==> src/rtl/ex_muldiv_if.sv <==
`default_nettype none
// ============================================================================
// Module   : ex_muldiv_if
// Brief    : ID/EX-to-muldiv operand bundle and result/stall return path.
// Revision : 1.0
// ============================================================================
interface ex_muldiv_if #(
   parameter int DATA_WIDTH     = 32,
   parameter int REG_ADDR_WIDTH = 4,
   parameter int OP_WIDTH       = 5
);
   logic                      start;
   logic                      flush;
   logic [OP_WIDTH-1:0]       ALUOp;
   logic [DATA_WIDTH-1:0]     operandA;
   logic [DATA_WIDTH-1:0]     operandB;
   logic [REG_ADDR_WIDTH-1:0] registerFileWrite_in;
   logic                      stall;
   logic                      done;
   logic [DATA_WIDTH-1:0]     result;
   logic [DATA_WIDTH-1:0]     resultHigh;
   logic [REG_ADDR_WIDTH-1:0] registerFileWrite;
   logic                      divByZero;

   modport master (
      output start, flush, ALUOp, operandA, operandB, registerFileWrite_in,
      input  stall, done, result, resultHigh, registerFileWrite, divByZero
   );

   modport slave (
      input  start, flush, ALUOp, operandA, operandB, registerFileWrite_in,
      output stall, done, result, resultHigh, registerFileWrite, divByZero
   );
endinterface
`default_nettype wire

==> src/rtl/ex_muldiv.sv <==
`default_nettype none
// ============================================================================
// Module   : ex_muldiv
// Brief    : Iterative radix-2 multiply / restoring divide for the EX stage,
//            stalling upstream while busy. Optional MULDIV_UNSIGNED_EN adds
//            unsigned multiply/divide opcodes.
// Revision : 1.0
// ============================================================================
module ex_muldiv #(
   parameter int                      DATA_WIDTH     = 32,
   parameter int                      REG_ADDR_WIDTH = 4,
   parameter int                      OP_WIDTH       = 5,
   parameter logic [OP_WIDTH-1:0]     OP_MUL         = OP_WIDTH'(12),
   parameter logic [OP_WIDTH-1:0]     OP_DIV         = OP_WIDTH'(13),
   parameter logic [OP_WIDTH-1:0]     OP_MULU        = OP_WIDTH'(14),
   parameter logic [OP_WIDTH-1:0]     OP_DIVU        = OP_WIDTH'(15)
) (
   input  logic      clock,
   input  logic      reset,
   ex_muldiv_if.slave bus
);

   localparam int              c_cnt_w = $clog2(DATA_WIDTH) + 1;
   localparam logic [c_cnt_w-1:0] c_last = c_cnt_w'(DATA_WIDTH - 1);

   localparam logic [2:0] c_idle = 3'd0;
   localparam logic [2:0] c_mul  = 3'd1;
   localparam logic [2:0] c_div  = 3'd2;
   localparam logic [2:0] c_fix  = 3'd3;
   localparam logic [2:0] c_done = 3'd4;

   logic [2:0]                r_state;
   logic [c_cnt_w-1:0]        r_count;
   logic [DATA_WIDTH-1:0]     r_hi;
   logic [DATA_WIDTH-1:0]     r_lo;
   logic [DATA_WIDTH-1:0]     r_addend;
   logic                      r_neg_lo;
   logic                      r_neg_hi;
   logic                      r_is_div;
   logic                      r_dbz;
   logic [REG_ADDR_WIDTH-1:0] r_dest;
   logic [DATA_WIDTH-1:0]     r_result;
   logic [DATA_WIDTH-1:0]     r_result_high;
   logic [REG_ADDR_WIDTH-1:0] r_rfw;

   logic                      w_op_mul;
   logic                      w_op_div;
   logic                      w_op_mulu;
   logic                      w_op_divu;
   logic                      w_sel_mul;
   logic                      w_sel_div;
   logic                      w_unsigned;
   logic                      w_accept;
   logic                      w_a_neg;
   logic                      w_b_neg;
   logic [DATA_WIDTH-1:0]     w_a_mag;
   logic [DATA_WIDTH-1:0]     w_b_mag;
   logic                      w_b_zero;
   logic [DATA_WIDTH:0]       w_mul_sum;
   logic [DATA_WIDTH:0]       w_mul_hi;
   logic [DATA_WIDTH:0]       w_rem_sh;
   logic [DATA_WIDTH:0]       w_diff;
   logic                      w_ge;
   logic [2*DATA_WIDTH-1:0]   w_prod;
   logic [2*DATA_WIDTH-1:0]   w_prod_fix;
   logic [DATA_WIDTH-1:0]     w_quot;
   logic [DATA_WIDTH-1:0]     w_rem;

   assign w_op_mul  = (bus.ALUOp == OP_MUL);
   assign w_op_div  = (bus.ALUOp == OP_DIV);
   assign w_op_mulu = (bus.ALUOp == OP_MULU);
   assign w_op_divu = (bus.ALUOp == OP_DIVU);

`ifdef MULDIV_UNSIGNED_EN
   assign w_sel_mul  = w_op_mul | w_op_mulu;
   assign w_sel_div  = w_op_div | w_op_divu;
   assign w_unsigned = w_op_mulu | w_op_divu;
`else
   // Unsigned opcodes are decoded only to keep them out of the signed paths.
   assign w_sel_mul  = w_op_mul & ~(w_op_mulu | w_op_divu);
   assign w_sel_div  = w_op_div & ~(w_op_mulu | w_op_divu);
   assign w_unsigned = 1'b0;
`endif

   assign w_accept = ((r_state == c_idle) || (r_state == c_done)) &&
                     bus.start && !bus.flush && (w_sel_mul || w_sel_div);

   assign w_a_neg  = ~w_unsigned & bus.operandA[DATA_WIDTH-1];
   assign w_b_neg  = ~w_unsigned & bus.operandB[DATA_WIDTH-1];
   assign w_a_mag  = w_a_neg ? -bus.operandA : bus.operandA;
   assign w_b_mag  = w_b_neg ? -bus.operandB : bus.operandB;
   assign w_b_zero = (bus.operandB == '0);

   // Shift-add step: conditionally add multiplicand to the high half, then shift the pair right.
   assign w_mul_sum = {1'b0, r_hi} + {1'b0, r_addend};
   assign w_mul_hi  = r_lo[0] ? w_mul_sum : {1'b0, r_hi};

   // Restoring step: the extra bit of w_diff is the borrow, i.e. "partial remainder < divisor".
   assign w_rem_sh = {r_hi, r_lo[DATA_WIDTH-1]};
   assign w_diff   = w_rem_sh - {1'b0, r_addend};
   assign w_ge     = ~w_diff[DATA_WIDTH];

   assign w_prod     = {r_hi, r_lo};
   assign w_prod_fix = r_neg_lo ? -w_prod : w_prod;
   assign w_quot     = r_neg_lo ? -r_lo : r_lo;
   assign w_rem      = r_neg_hi ? -r_hi : r_hi;

   always_ff @(posedge clock) begin
      if (reset) begin
         r_state       <= c_idle;
         r_count       <= '0;
         r_hi          <= '0;
         r_lo          <= '0;
         r_addend      <= '0;
         r_neg_lo      <= 1'b0;
         r_neg_hi      <= 1'b0;
         r_is_div      <= 1'b0;
         r_dbz         <= 1'b0;
         r_dest        <= '0;
         r_result      <= '0;
         r_result_high <= '0;
         r_rfw         <= '0;
      end else begin
         r_dbz <= 1'b0;
         if (bus.flush) begin
            r_state <= c_idle;
         end else begin
            case (r_state)
               c_idle, c_done: begin
                  if (w_accept) begin
                     r_dest   <= bus.registerFileWrite_in;
                     r_count  <= '0;
                     r_neg_lo <= w_a_neg ^ w_b_neg;
                     r_neg_hi <= w_a_neg;
                     r_is_div <= w_sel_div;
                     r_hi     <= '0;
                     if (w_sel_div && w_b_zero) begin
                        r_result      <= '1;
                        r_result_high <= bus.operandA;
                        r_rfw         <= bus.registerFileWrite_in;
                        r_dbz         <= 1'b1;
                        r_state       <= c_done;
                     end else if (w_sel_div) begin
                        r_lo     <= w_a_mag;
                        r_addend <= w_b_mag;
                        r_state  <= c_div;
                     end else begin
                        r_lo     <= w_b_mag;
                        r_addend <= w_a_mag;
                        r_state  <= c_mul;
                     end
                  end else begin
                     r_state <= c_idle;
                  end
               end
               c_mul: begin
                  r_hi    <= w_mul_hi[DATA_WIDTH:1];
                  r_lo    <= {w_mul_hi[0], r_lo[DATA_WIDTH-1:1]};
                  r_count <= r_count + 1'b1;
                  if (r_count == c_last) r_state <= c_fix;
               end
               c_div: begin
                  r_hi    <= w_ge ? w_diff[DATA_WIDTH-1:0] : w_rem_sh[DATA_WIDTH-1:0];
                  r_lo    <= {r_lo[DATA_WIDTH-2:0], w_ge};
                  r_count <= r_count + 1'b1;
                  if (r_count == c_last) r_state <= c_fix;
               end
               c_fix: begin
                  if (r_is_div) begin
                     r_result      <= w_quot;
                     r_result_high <= w_rem;
                  end else begin
                     {r_result_high, r_result} <= w_prod_fix;
                  end
                  r_rfw   <= r_dest;
                  r_state <= c_done;
               end
               default: r_state <= c_idle;
            endcase
         end
      end
   end

   assign bus.stall             = (r_state == c_mul) || (r_state == c_div) || (r_state == c_fix);
   assign bus.done              = (r_state == c_done);
   assign bus.result            = r_result;
   assign bus.resultHigh        = r_result_high;
   assign bus.registerFileWrite = r_rfw;
   assign bus.divByZero         = r_dbz;

endmodule
`default_nettype wire
==> src/flat_wrapper.sv <==
// flat-port wrapper written by rule: the top's interface ports become plain ports
module ex_muldiv_flat 
#(
   parameter int                      DATA_WIDTH     = 32,
   parameter int                      REG_ADDR_WIDTH = 4,
   parameter int                      OP_WIDTH       = 5,
   parameter logic [OP_WIDTH-1:0]     OP_MUL         = OP_WIDTH'(12),
   parameter logic [OP_WIDTH-1:0]     OP_DIV         = OP_WIDTH'(13),
   parameter logic [OP_WIDTH-1:0]     OP_MULU        = OP_WIDTH'(14),
   parameter logic [OP_WIDTH-1:0]     OP_DIVU        = OP_WIDTH'(15)
)
  (clock, reset, bus_start, bus_flush, bus_ALUOp, bus_operandA, bus_operandB, bus_registerFileWrite_in, bus_stall, bus_done, bus_result, bus_resultHigh, bus_registerFileWrite, bus_divByZero);
  ex_muldiv_if #(.DATA_WIDTH(DATA_WIDTH), .REG_ADDR_WIDTH(REG_ADDR_WIDTH), .OP_WIDTH(OP_WIDTH)) bus_i ();
  input  logic clock;
  input  logic reset;
  input wire logic [$bits(bus_i.start)-1:0] bus_start;
  input wire logic [$bits(bus_i.flush)-1:0] bus_flush;
  input wire logic [$bits(bus_i.ALUOp)-1:0] bus_ALUOp;
  input wire logic [$bits(bus_i.operandA)-1:0] bus_operandA;
  input wire logic [$bits(bus_i.operandB)-1:0] bus_operandB;
  input wire logic [$bits(bus_i.registerFileWrite_in)-1:0] bus_registerFileWrite_in;
  output wire logic [$bits(bus_i.stall)-1:0] bus_stall;
  output wire logic [$bits(bus_i.done)-1:0] bus_done;
  output wire logic [$bits(bus_i.result)-1:0] bus_result;
  output wire logic [$bits(bus_i.resultHigh)-1:0] bus_resultHigh;
  output wire logic [$bits(bus_i.registerFileWrite)-1:0] bus_registerFileWrite;
  output wire logic [$bits(bus_i.divByZero)-1:0] bus_divByZero;
  assign bus_i.start = bus_start;
  assign bus_i.flush = bus_flush;
  assign bus_i.ALUOp = bus_ALUOp;
  assign bus_i.operandA = bus_operandA;
  assign bus_i.operandB = bus_operandB;
  assign bus_i.registerFileWrite_in = bus_registerFileWrite_in;
  assign bus_stall = bus_i.stall;
  assign bus_done = bus_i.done;
  assign bus_result = bus_i.result;
  assign bus_resultHigh = bus_i.resultHigh;
  assign bus_registerFileWrite = bus_i.registerFileWrite;
  assign bus_divByZero = bus_i.divByZero;
  ex_muldiv #(.DATA_WIDTH(DATA_WIDTH), .REG_ADDR_WIDTH(REG_ADDR_WIDTH), .OP_WIDTH(OP_WIDTH), .OP_MUL(OP_MUL), .OP_DIV(OP_DIV), .OP_MULU(OP_MULU), .OP_DIVU(OP_DIVU)) u_core (.clock(clock), .reset(reset), .bus(bus_i));
endmodule
==> config.mk <==
export PLATFORM = asap7
export DESIGN_NAME = ex_muldiv_flat
export DESIGN_NICKNAME = d
export VERILOG_FILES = /design/src/rtl/ex_muldiv_if.sv /design/src/rtl/ex_muldiv.sv /design/src/flat_wrapper.sv
export SDC_FILE = /design/constraint.sdc
export NUM_CORES = 1
export LEC_CHECK = 0
export ABC_CLOCK_PERIOD_IN_PS = 690
export BUFFER_PORTS_ARGS = -buffer_cell BUFx4_ASAP7_75t_R
export CORE_MARGIN = 1.2
export CORE_UTILIZATION = 60
export CORNER = TC
export DETAILED_ROUTE_END_ITERATION = 12
export MAX_ROUTING_LAYER = M5
export PLACE_DENSITY_LB_ADDON = 0.15
export SKIP_CTS_REPAIR_TIMING = 1
export SYNTH_ARGS = -nofsm -noshare
export SYNTH_HDL_FRONTEND = slang
export SYNTH_SLANG_ARGS = --single-unit
export TNS_END_PERCENT = 1
==> constraint.sdc <==
# times in ps, capacitances in fF
create_clock -name clock -period 690 [get_ports clock]
set_input_delay 103.5 -clock clock [delete_from_list [all_inputs] [get_ports clock]]
set_output_delay 103.5 -clock clock [all_outputs]
set_load 2 [all_outputs]
==> results of run 1 <==
==> power groups by stage <==
stage	clock (mW)	sequential [mW]	combinational, mW
2_1_floorplan	0	0.328	0.196
5_1_grt	0.329	0.322	0.237
4_1_cts	0.319	0.323	0.227
3_5_place_dp	0	0.334	0.226
6_report	0.319	0.322	0.230
3_3_place_gp	0	0.334	0.225
==> layout by cell type (no fill, tap or decap), drive strengths merged, types with 86 or more instances in the layout <==
cell type / n
NAND2: 158
AND3: 86
XNOR2: 219
DFFHQN: 181
AO21: 132
INV: 217
BUF: 214
OA21: 132
AND2: 138
OR3: 92
OA211: 162
==> logic make-up (layout without fill, tap and decap cells) <==
logic type	count (synthesis)	in the layout	share of synthesized area, %
AOI/OAI and AO/OA	659	659	29.51
and+or+nand+nor	657	657	22.37
buffers and inverters	413	431	8.976
xor gates and xnor gates	280	280	16.77
DFF	181	181	19.72
adders and majority gates	53	53	2.652
==> worst max-delay path, delay by kind of cell, from the launching register on <==
family | cells | cell delay [ps]
and+or+nand+nor | 5 | 246
AOI/OAI and AO/OA | 4 | 116
DFF | 1 | 70
adders and majority gates | 2 | 69
xor gates and xnor gates | 1 | 35
buffers and inverters | 1 | 28
==> worst max path at each step <==
stage / depth (start not counted) / to
after detailed placement: 12 / u_core.bus.result[20]
after global placement: 12 / u_core.bus.result[27]
after CTS: 12 / u_core.r_hi[10]
after floorplan: 13 / u_core.bus.resultHigh[4]
final: 13 / u_core.r_hi[15]
after global routing: 14 / u_core.r_hi[19]
==> flip-flops by register name, summed over array words and instances, names as in the netlist <==
name	cells
u_core.r_dest	4
u_core.r_hi	32
u_core.bus.registerFileWrite	4
u_core.r_addend	32
u_core.bus.resultHigh	32
u_core.r_count	6
u_core.r_neg_hi	1
u_core.r_neg_lo	1
u_core.bus.divByZero	1
u_core.r_is_div	1
u_core.r_lo	32
u_core.r_state	3
u_core.bus.result	32
==> routing by layer <==
metal | vias up | track usage (%) | share of wire, %
M7 | - | - | 0
M6 | 0 | - | 0
M5 | 0 | 2.712 | 2.4
M4 | 159 | 3.631 | 13
M3 | 1651 | 29.07 | 49
M2 | 11680 | 35.12 | 37
M1 | 7856 | - | -
==> per-stage QoR <==
stage               setup slack, ps  power [mW]  utilization [%]  hold slack (ps)
global route                  95.60      0.8882            64.59            43.85
global placement              44.72      0.5591            63.07            58.21
CTS                           121.1      0.8683            64.59            47.30
detailed placement            34.31      0.5602            63.07            58.58
finish                        105.5      0.8714            64.59            51.53
floorplan                     134.6      0.5243                -            56.38
==> cell type report <==
cell class                      instances  area [um^2]
Tap cell                              154        4.491
Clock inverter                          4       0.3791
Sequential cell                       181        52.79
Timing Repair Buffer                  186        18.65
Clock buffer                           28        6.255
Multi-Input combinational cell       1649        190.9
Fill cell                            2311        155.0
Inverter                              213        9.331
==> run summary, run 1 <==
clock-pin slew on the worst setup and hold paths = 19 ps
share of post-route cells with drive strength above 1 = 47.01%
Reg2Reg Launch Point = u_core.r_addend[0]
synth cell count leaders = XNOR2x2 (219), INVx1 (213), BUFx2 (195)
M4 WL = 867 um
TritonCTS Sinks = 181
sequential share of power = 37.0%
synthesized flop and latch total = 181
slowest stage delay, CP = 88 ps
DRC viols = 0
DR WL/cell = 2.863 um
crit share post-route = 84.72%
reg2reg end = u_core.r_hi[15]
reg-to-reg slack, setup = 105 ps
CP max-delay cell = NAND3x1
CTS buffer count = 17
placed insts = 2383
H-tree depth = 4
nets = 2327
Fmax = 1711 MHz
crit path from = u_core.r_addend[0]
CP Class = register to register
Worst setup SP type = register
Final Max Slew Viols = 0
Hold Crit Start = bus_flush
synth top area cells = DFFHQNx1 (20%), XNOR2x2 (13%), OA211x2 (7.1%)
Buffers on Ports = 147
# diodes = 0
fin crit period = 584.5 ps
synthesized area = 267.7 um^2
combinational share of power = 26.4%
final setup fails = 0
GRT overflow = 0
post-route ant nets = 0
maximum VDD drop = 0.002536 V
placer congestion estimate = 0.7058
DR WL M3 = 3.353 mm
M2 WL = 2.530 mm
I/O pins = 148
switch share = 27.83%
RSZ-0062 raised after global routing = no
Slew HR = 8.289%
area grow syn2layout = 5.637%
max_cap viols = 0
Power Density = 3081 nW/um^2
DR vias = 21340
TritonCTS clock tree = built
Hold Path End = u_core.bus.divByZero
net switching power = 0.2425 mW
Critical Path AT = 669 ps
Root Driver = BUFx4
CP Cell Sequence = INVx1, AND2x2, FAx1, MAJx2, OA211x2, OA21x2, AO211x2, NAND3x1, NAND3x1, AND2x2, AND3x1, XNOR2x2, AO22x1
Layout Cells excl Fill = 2415
wirelength, routed = 6.913 mm
DIE WIDTH = 23.52 um
Hold WC Path Type = primary input to register
Max FO, Critical Path = 22
largest net degree at the start of global routing = 80
DRT Pass-1 Iters = 5
P_int = 0.6286 mW
Mapped Cells = 2243
die area = 553.3 um^2
number of vias per cell = 8.838
clock network power share = 36.6%
Tot GR Track Use = 18.90%
area leader, netlist = DFFHQNx1
Clock Latency Late Sink = 92 ps
Setup Skew = 6.675 ps
hpwl dp = 5.241 mm
post-route cell area = 282.8 um^2
Synth Flop Type = DFFHQNx1
Synth Net Count = 2322
Placed Area = 276.2 um^2
Yosys warnings = 1
Starting DRT DRC Count = 620
sequential share of the synthesized area = 19.72%
cell row count = 77
Die Y-Extent = 23.52 um
WP data required = 774 ps
CTS Buffer Depth = 2
Synth Area per Inst = 0.1194 um^2
Leak = 305.2 nW
TNS Setup = 0 ps
Synth async-reset ratio = 0%
worst hold stages = 3
Worst-Margin Slew = 293.5 ps
number of global-route vias before repair = 18600
Starting Density = 61.14%
core area = 437.8 um^2
count of cell types in the netlist = 40
worst reg2reg path depth = 13
most common cell in the netlist = XNOR2x2
first-pass GRT wire length = 10.37 mm
status = complete, no violations
critical path capture point type = register
Hold Violations, Final = 0
share of the synthesized area in the top cell type = 19.72%
Power figures use the tool's default switching activity.
==> run 2, diff against run 1 <==
- ABC_CLOCK_PERIOD_IN_PS: 690 -> 545
- clock period: 690 -> 545 ps (I/O delays scaled with it)
==> run summary, run 2 (same netlist as run 1, synthesis figures left out) <==
TritonCTS clock tree = built
RSZ-0062 raised after global routing = no
Worst setup SP type = register
clock network power share = 35.9% (-0.7 points)
GRT overflow = 0 (unchanged)
placer congestion estimate = 0.7294 (+3.3%)
I/O pins = 148 (unchanged)
Layout fillers = 2403 (+4.0%)
largest net degree at the start of global routing = 57 (-29%)
Die Y-Extent = 23.52 um (unchanged)
CP Class = register to register
number of global-route vias before repair = 19260 (+3.6%)
Final Max Slew Viols = 0 (unchanged)
Clock Latency Late Sink = 93 ps (about the same)
clock-pin slew on the worst setup and hold paths = 20 ps (about the same)
Tot GR Track Use = 19.47% (+0.58 points)
core area = 437.8 um^2 (unchanged)
final setup fails = 0 (unchanged)
Worst-Margin Slew = 194.0 ps (-99.52 ps)
max_cap viols = 0 (unchanged)
nets = 2418 (+3.9%)
routing usage on M3 = 31.26% (+2.2 points)
combinational share of power = 27.5% (+1.1 points)
Top Usage Layer GRT = M2
Setup Skew = 6.938 ps (+0.2630 ps)
critical path capture point type = register
DIE WIDTH = 23.52 um (unchanged)
Starting Density = 61.14% (unchanged)
share of post-route cells with drive strength above 1 = 49.06% (+2.1 points)
Power Density = 3790 nW/um^2 (+23%)
Max FO, Critical Path = 9 (-59%)
Layout Cells excl Fill = 2506 (+3.8%)
GR M2 Demand/Resource = 34.51% (-0.60 points)
DR vias = 21670 (+1.5%)
WP data required = 629 ps (-145 ps)
wirelength, routed = 7.073 mm (+2.3%)
number of vias per cell = 8.646 (-2.2%)
hpwl dp = 5.498 mm (+4.9%)
Hold Violations, Final = 0 (unchanged)
cell row count = 77 (unchanged)
M2 WL = 2.487 mm (-1.7%)
GRT M4 Usage = 3.893% (+0.26 points)
highest-count cells in the layout ignoring fill and taps = XNOR2x2 (219), INVx1 (212), DFFHQNx1 (180)
most common cell after layout, fill and taps aside = XNOR2x2
Hold Crit Start = bus_flush
# diodes = 0 (unchanged)
net switching power = 0.3123 mW (+29%)
Reg2Reg Launch Point = u_core.r_addend[0]
DRC viols = 0 (unchanged)
DR WL/cell = 2.822 um (-1.4%)
DR WL M3 = 3.524 mm (+5.1%)
Critical Path AT = 617 ps (-52 ps)
Fmax = 1877 MHz (+9.7%)
post-route ant nets = 0 (unchanged)
switch share = 28.27% (+0.44 points)
H-tree depth = 4 (unchanged)
Hold WC Path Type = primary input to register
final core utilization = 66.58% (+2.0 points)
status = complete, no violations
Buffers on Ports = 147 (unchanged)
area grow syn2layout = 8.894%
Slew HR = 39.39% (+31 points)
crit share post-route = 97.74% (+13 points)
P_int = 0.7922 mW (+26%)
maximum VDD drop = 0.004925 V (+94%)
worst reg2reg path depth = 14 (+1)
TNS Setup = 0 ps (unchanged)
CTS Buffer Depth = 2 (unchanged)
Leak = 325.0 nW (+6.5%)
Starting DRT DRC Count = 664 (+7.1%)
first-pass GRT wire length = 10.63 mm (+2.5%)
DRT Pass-1 Iters = 4 (-1)
CTS buffer count = 17 (unchanged)
M4 WL = 871 um (+0.46%)
TritonCTS Sinks = 181 (unchanged)
die area = 553.3 um^2 (unchanged)
crit path from = u_core.r_addend[0]
Root Driver = BUFx4
placed insts = 2474 (+3.8%)
fin crit period = 532.7 ps (-51.87 ps)
sequential share of power = 36.6% (-0.4 points)
worst hold stages = 3 (unchanged)
run 2: metrics by stage:
step | total power, mW | hold slack, ps | area [um^2] | setup WS [ps]
6_report | 1.105 | 28.56 | 291.5 | 12.33
4_1_cts | 1.100 | 23.81 | 291.5 | 26.00
2_1_floorplan | 0.6637 | 56.38 | 267.7 | 11.31
3_5_place_dp | 0.7182 | 58.30 | 284.9 | -17.58
3_3_place_gp | 0.7157 | 58.46 | 284.9 | -9.136
5_1_grt | 1.125 | 23.41 | 291.5 | 9.724
run 2: area by class of cell:
type | count | area (um^2) | share of cell area (%)
Inverter | 213 | 9.331 | 3.201
Tap cell | 154 | 4.491 | 1.540
Timing Repair Buffer | 277 | 27.37 | 9.388
Sequential cell | 181 | 52.79 | 18.11
Clock buffer | 28 | 6.022 | 2.066
Clock inverter | 4 | 0.6124 | 0.2101
Multi-Input combinational cell | 1649 | 190.9 | 65.48
run 2: layer usage:
layer	vias up	share of wire [%]
M4	189	12
M3	1635	50
M5	0	2.7
M1	8038	-
M2	11810	35
M6	0	0
M7	-	0
run 2: power groups by stage:
stage | Combinational [mW] | Sequential [mW] | Clock (mW)
global route | 0.313 | 0.404 | 0.407
floorplan | 0.248 | 0.415 | 0
CTS | 0.300 | 0.405 | 0.395
detailed placement | 0.299 | 0.419 | 0
global placement | 0.297 | 0.419 | 0
finish | 0.303 | 0.404 | 0.397
run 2: final timing paths:
kind                                    end  slack, ps
setup / recovery             u_core.r_hi[6]         12
hold / removal         u_core.bus.divByZero         29
setup reg to reg             u_core.r_hi[6]         12
hold reg to reg   u_core.bus.resultHigh[26]         59
run 2: worst max-delay path, stage by stage, from the launching register on:
cell,delay [ps]
DFFHQNx1,56
INVx1,22
AND2x2,26
FAx1,27
MAJx2,39
OA211x2,40
OA21x2,27
AO211x2,30
NAND3x1,20
AO21x1,56
BUFx3,43
AND3x1,32
XNOR2x2,36
AO221x1,27
OA211x2,37
==> run 3, diff against run 2 <==
- ABC_AREA: default -> 1
- GPL_TIMING_DRIVEN: default -> 0
==> run summary, run 3 <==
fin crit period = 476.3 ps (-56.34 ps)
most common cell after layout, fill and taps aside = INVx1
share of the synthesized area in the top cell type = 17.50% (-2.2 points)
area leader, netlist = DFFHQNx1
Synth Area per Inst = 0.1085 um^2 (-9.1%)
CP bufs+invs = 4 (+2)
worst hold stages = 3 (unchanged)
Starting DRT DRC Count = 449 (-32%)
most common cell in the netlist = INVx1
max_cap viols = 0 (unchanged)
wirelength, routed = 9.291 mm (+31%)
Tot GR Track Use = 23.33% (+3.9 points)
Slew HR = 64.91% (+26 points)
Critical Path AT = 550 ps (-66 ps)
die area = 616.0 um^2 (+11%)
DIE WIDTH = 24.82 um (+5.5%)
Synth Flop Type = DFFHQNx1
Setup Skew = 9.269 ps (+2.331 ps)
placer congestion estimate = 0.7816 (+7.2%)
largest net degree at the start of global routing = 17 (-70%)
area of the multi-input gates = 219.4 um^2 (+15%)
Worst-Margin Slew = 112.3 ps (-81.67 ps)
highest-count cells in the layout ignoring fill and taps = INVx1 (366), AO21x1 (322), AOI21x1 (295)
GRT overflow = 0 (unchanged)
Hold WC Path Type = primary input to register
core area = 495.0 um^2 (+13%)
Max FO, Critical Path = 10 (+1)
post-route ant nets = 0 (unchanged)
TritonCTS Sinks = 181 (unchanged)
Clock Latency Late Sink = 86 ps (-7 ps)
Leak = 344.5 nW (+6.0%)
routing usage on M3 = 37.60% (+6.3 points)
post-route total power = 1.336 mW (+21%)
H-tree depth = 4 (unchanged)
# diodes = 0 (unchanged)
Yosys warnings = 1 (unchanged)
Fmax = 2099 MHz (+12%)
Mapped Cells = 2780 (+24%)
maximum VDD drop = 0.003022 V (-39%)
count of cell types in the netlist = 43 (+7.5%)
synth cell count leaders = INVx1 (366), AO21x1 (322), AOI21x1 (295)
Layout fillers = 2837 (+18%)
cell row count = 82 (+6.5%)
CP Cell Sequence = INVx1, NAND2x1, INVx1, FAx1, NAND2x1, AOI21x1, INVx1, OAI21x1, NAND2x1, AOI21x1, OAI21x1, NAND2x2, BUFx6f, NOR2x1, OAI21x1, AOI21x1
number of global-route vias before repair = 23010 (+19%)
hpwl dp = 7.856 mm (+43%)
status = complete, no violations
synthesized flop and latch total = 181 (unchanged)
share of post-route cells with drive strength above 1 = 28.85% (-20 points)
WP depth = 16 (+2)
CP max-delay cell = DFFHQNx1
DRT Pass-1 Iters = 4 (unchanged)
nets = 3022 (+25%)
final core utilization = 66.60% (about the same)
TritonCTS clock tree = built
Top Usage Layer GRT = M3
CP Class = register to register
Power Density = 4054 nW/um^2 (+7.0%)
Die Y-Extent = 24.82 um (+5.5%)
I/O pins = 148 (unchanged)
Worst Hold Slack = 32.95 ps (+4.383 ps)
clock-pin slew on the worst setup and hold paths = 15 ps (-4 ps)
GRT M4 Usage = 5.096% (+1.2 points)
DR WL/cell = 2.981 um (+5.6%)
GR M2 Demand/Resource = 36.99% (+2.5 points)
Hold Violations, Final = 0 (unchanged)
DRC viols = 0 (unchanged)
number of vias per cell = 8.207 (-5.1%)
Synth async-reset ratio = 0% (unchanged)
worst reg2reg path depth = 16 (+2)
slowest stage delay, CP = 75 ps (+19 ps)
DR vias = 25580 (+18%)
Synth Net Count = 2859 (+23%)
Final Max Slew Viols = 0 (unchanged)
sequential share of the synthesized area = 17.50% (-2.2 points)
crit share post-route = 87.40% (-10 points)
final setup fails = 0 (unchanged)
CTS buffer count = 17 (unchanged)
critical path capture point type = register
Buffers on Ports = 144 (-2.0%)
Root Driver = BUFx8
TNS Setup = 0 ps (unchanged)
first-pass GRT wire length = 13.38 mm (+26%)
CTS Buffer Depth = 2 (unchanged)
RSZ-0062 raised after global routing = no
Starting Density = 60.93% (-0.21 points)
synthesized area = 301.6 um^2 (+13%)
delay-heaviest family, CP = compound AO/OA/AOI/OAI gates
Seq. cell area = 52.78 um^2 (about the same)
Worst setup SP type = register
WP data required = 619 ps (-10 ps)
synth top area cells = DFFHQNx1 (18%), AOI21x1 (11%), AO21x1 (9.3%)
area grow syn2layout = 9.302%
[run 3: where the power goes]
part	internal, mW	leakage, nW	switching [mW]
Sequential	0.401	39.6	0.00471
Combinational	0.173	292	0.261
Clock	0.318	13.1	0.178
Total	0.892	345	0.444
[run 3: cells by family after synthesis]
| group | synth area share (%) |
|---|---|
| xor+xnor | 8.635 |
| fa+ha+maj | 0.1354 |
| simple gates | 28.63 |
| flops | 17.50 |
| buf+inv | 9.761 |
| compound gates | 35.34 |
[run 3: final timing paths]
| kind | from | end | slack (ps) |
|---|---|---|---|
| worst max-delay path | u_core.r_addend[0] | u_core.r_hi[0] | 69 |
| worst min-delay path | bus_operandA[5] | u_core.bus.resultHigh[5] | 33 |
| worst max register to register | u_core.r_addend[0] | u_core.r_hi[0] | 69 |
| worst min register to register | u_core.bus.resultHigh[2] | u_core.bus.resultHigh[2] | 57 |
[run 3: through the flow]
stage	std cells	setup WS, ps	instance area (um^2)
detailed placement	3088	81.60	321.1
finish	3117	68.68	329.6
CTS	3117	76.33	329.6
global placement	3088	89.73	321.1
global route	3117	51.94	329.6
floorplan	2780	162.1	301.6
[run 3: area by class of cell]
class | instances | share of cell area, %
Timing Repair Buffer | 144 | 4.459
Buffer | 157 | 3.968
Tap cell | 164 | 1.451
Inverter | 372 | 4.963
Clock buffer | 25 | 2.406
Clock inverter | 4 | 0.1946
Sequential cell | 181 | 16.01
Multi-Input combinational cell | 2070 | 66.55
[run 3: worst reg2reg max path, stage delays in order (launching register included)]
cell and delay, ps:
DFFHQNx1 75, INVx1 24, NAND2x1 26, INVx1 20
FAx1 38, NAND2x1 17, AOI21x1 28, INVx1 18
OAI21x1 27, NAND2x1 17, AOI21x1 24, OAI21x1 23
NAND2x2 36, BUFx6f 38, NOR2x1 25, OAI21x1 20
AOI21x1 11
[run 3: metal layers]
metal	part of all wire [%]	wire, um	up-vias
M7	0	0	-
M6	0	0	0
M5	6.4	590	0
M4	13	1233	335
M3	49	4582	2090
M2	31	2885	13740
M1	-	-	9420
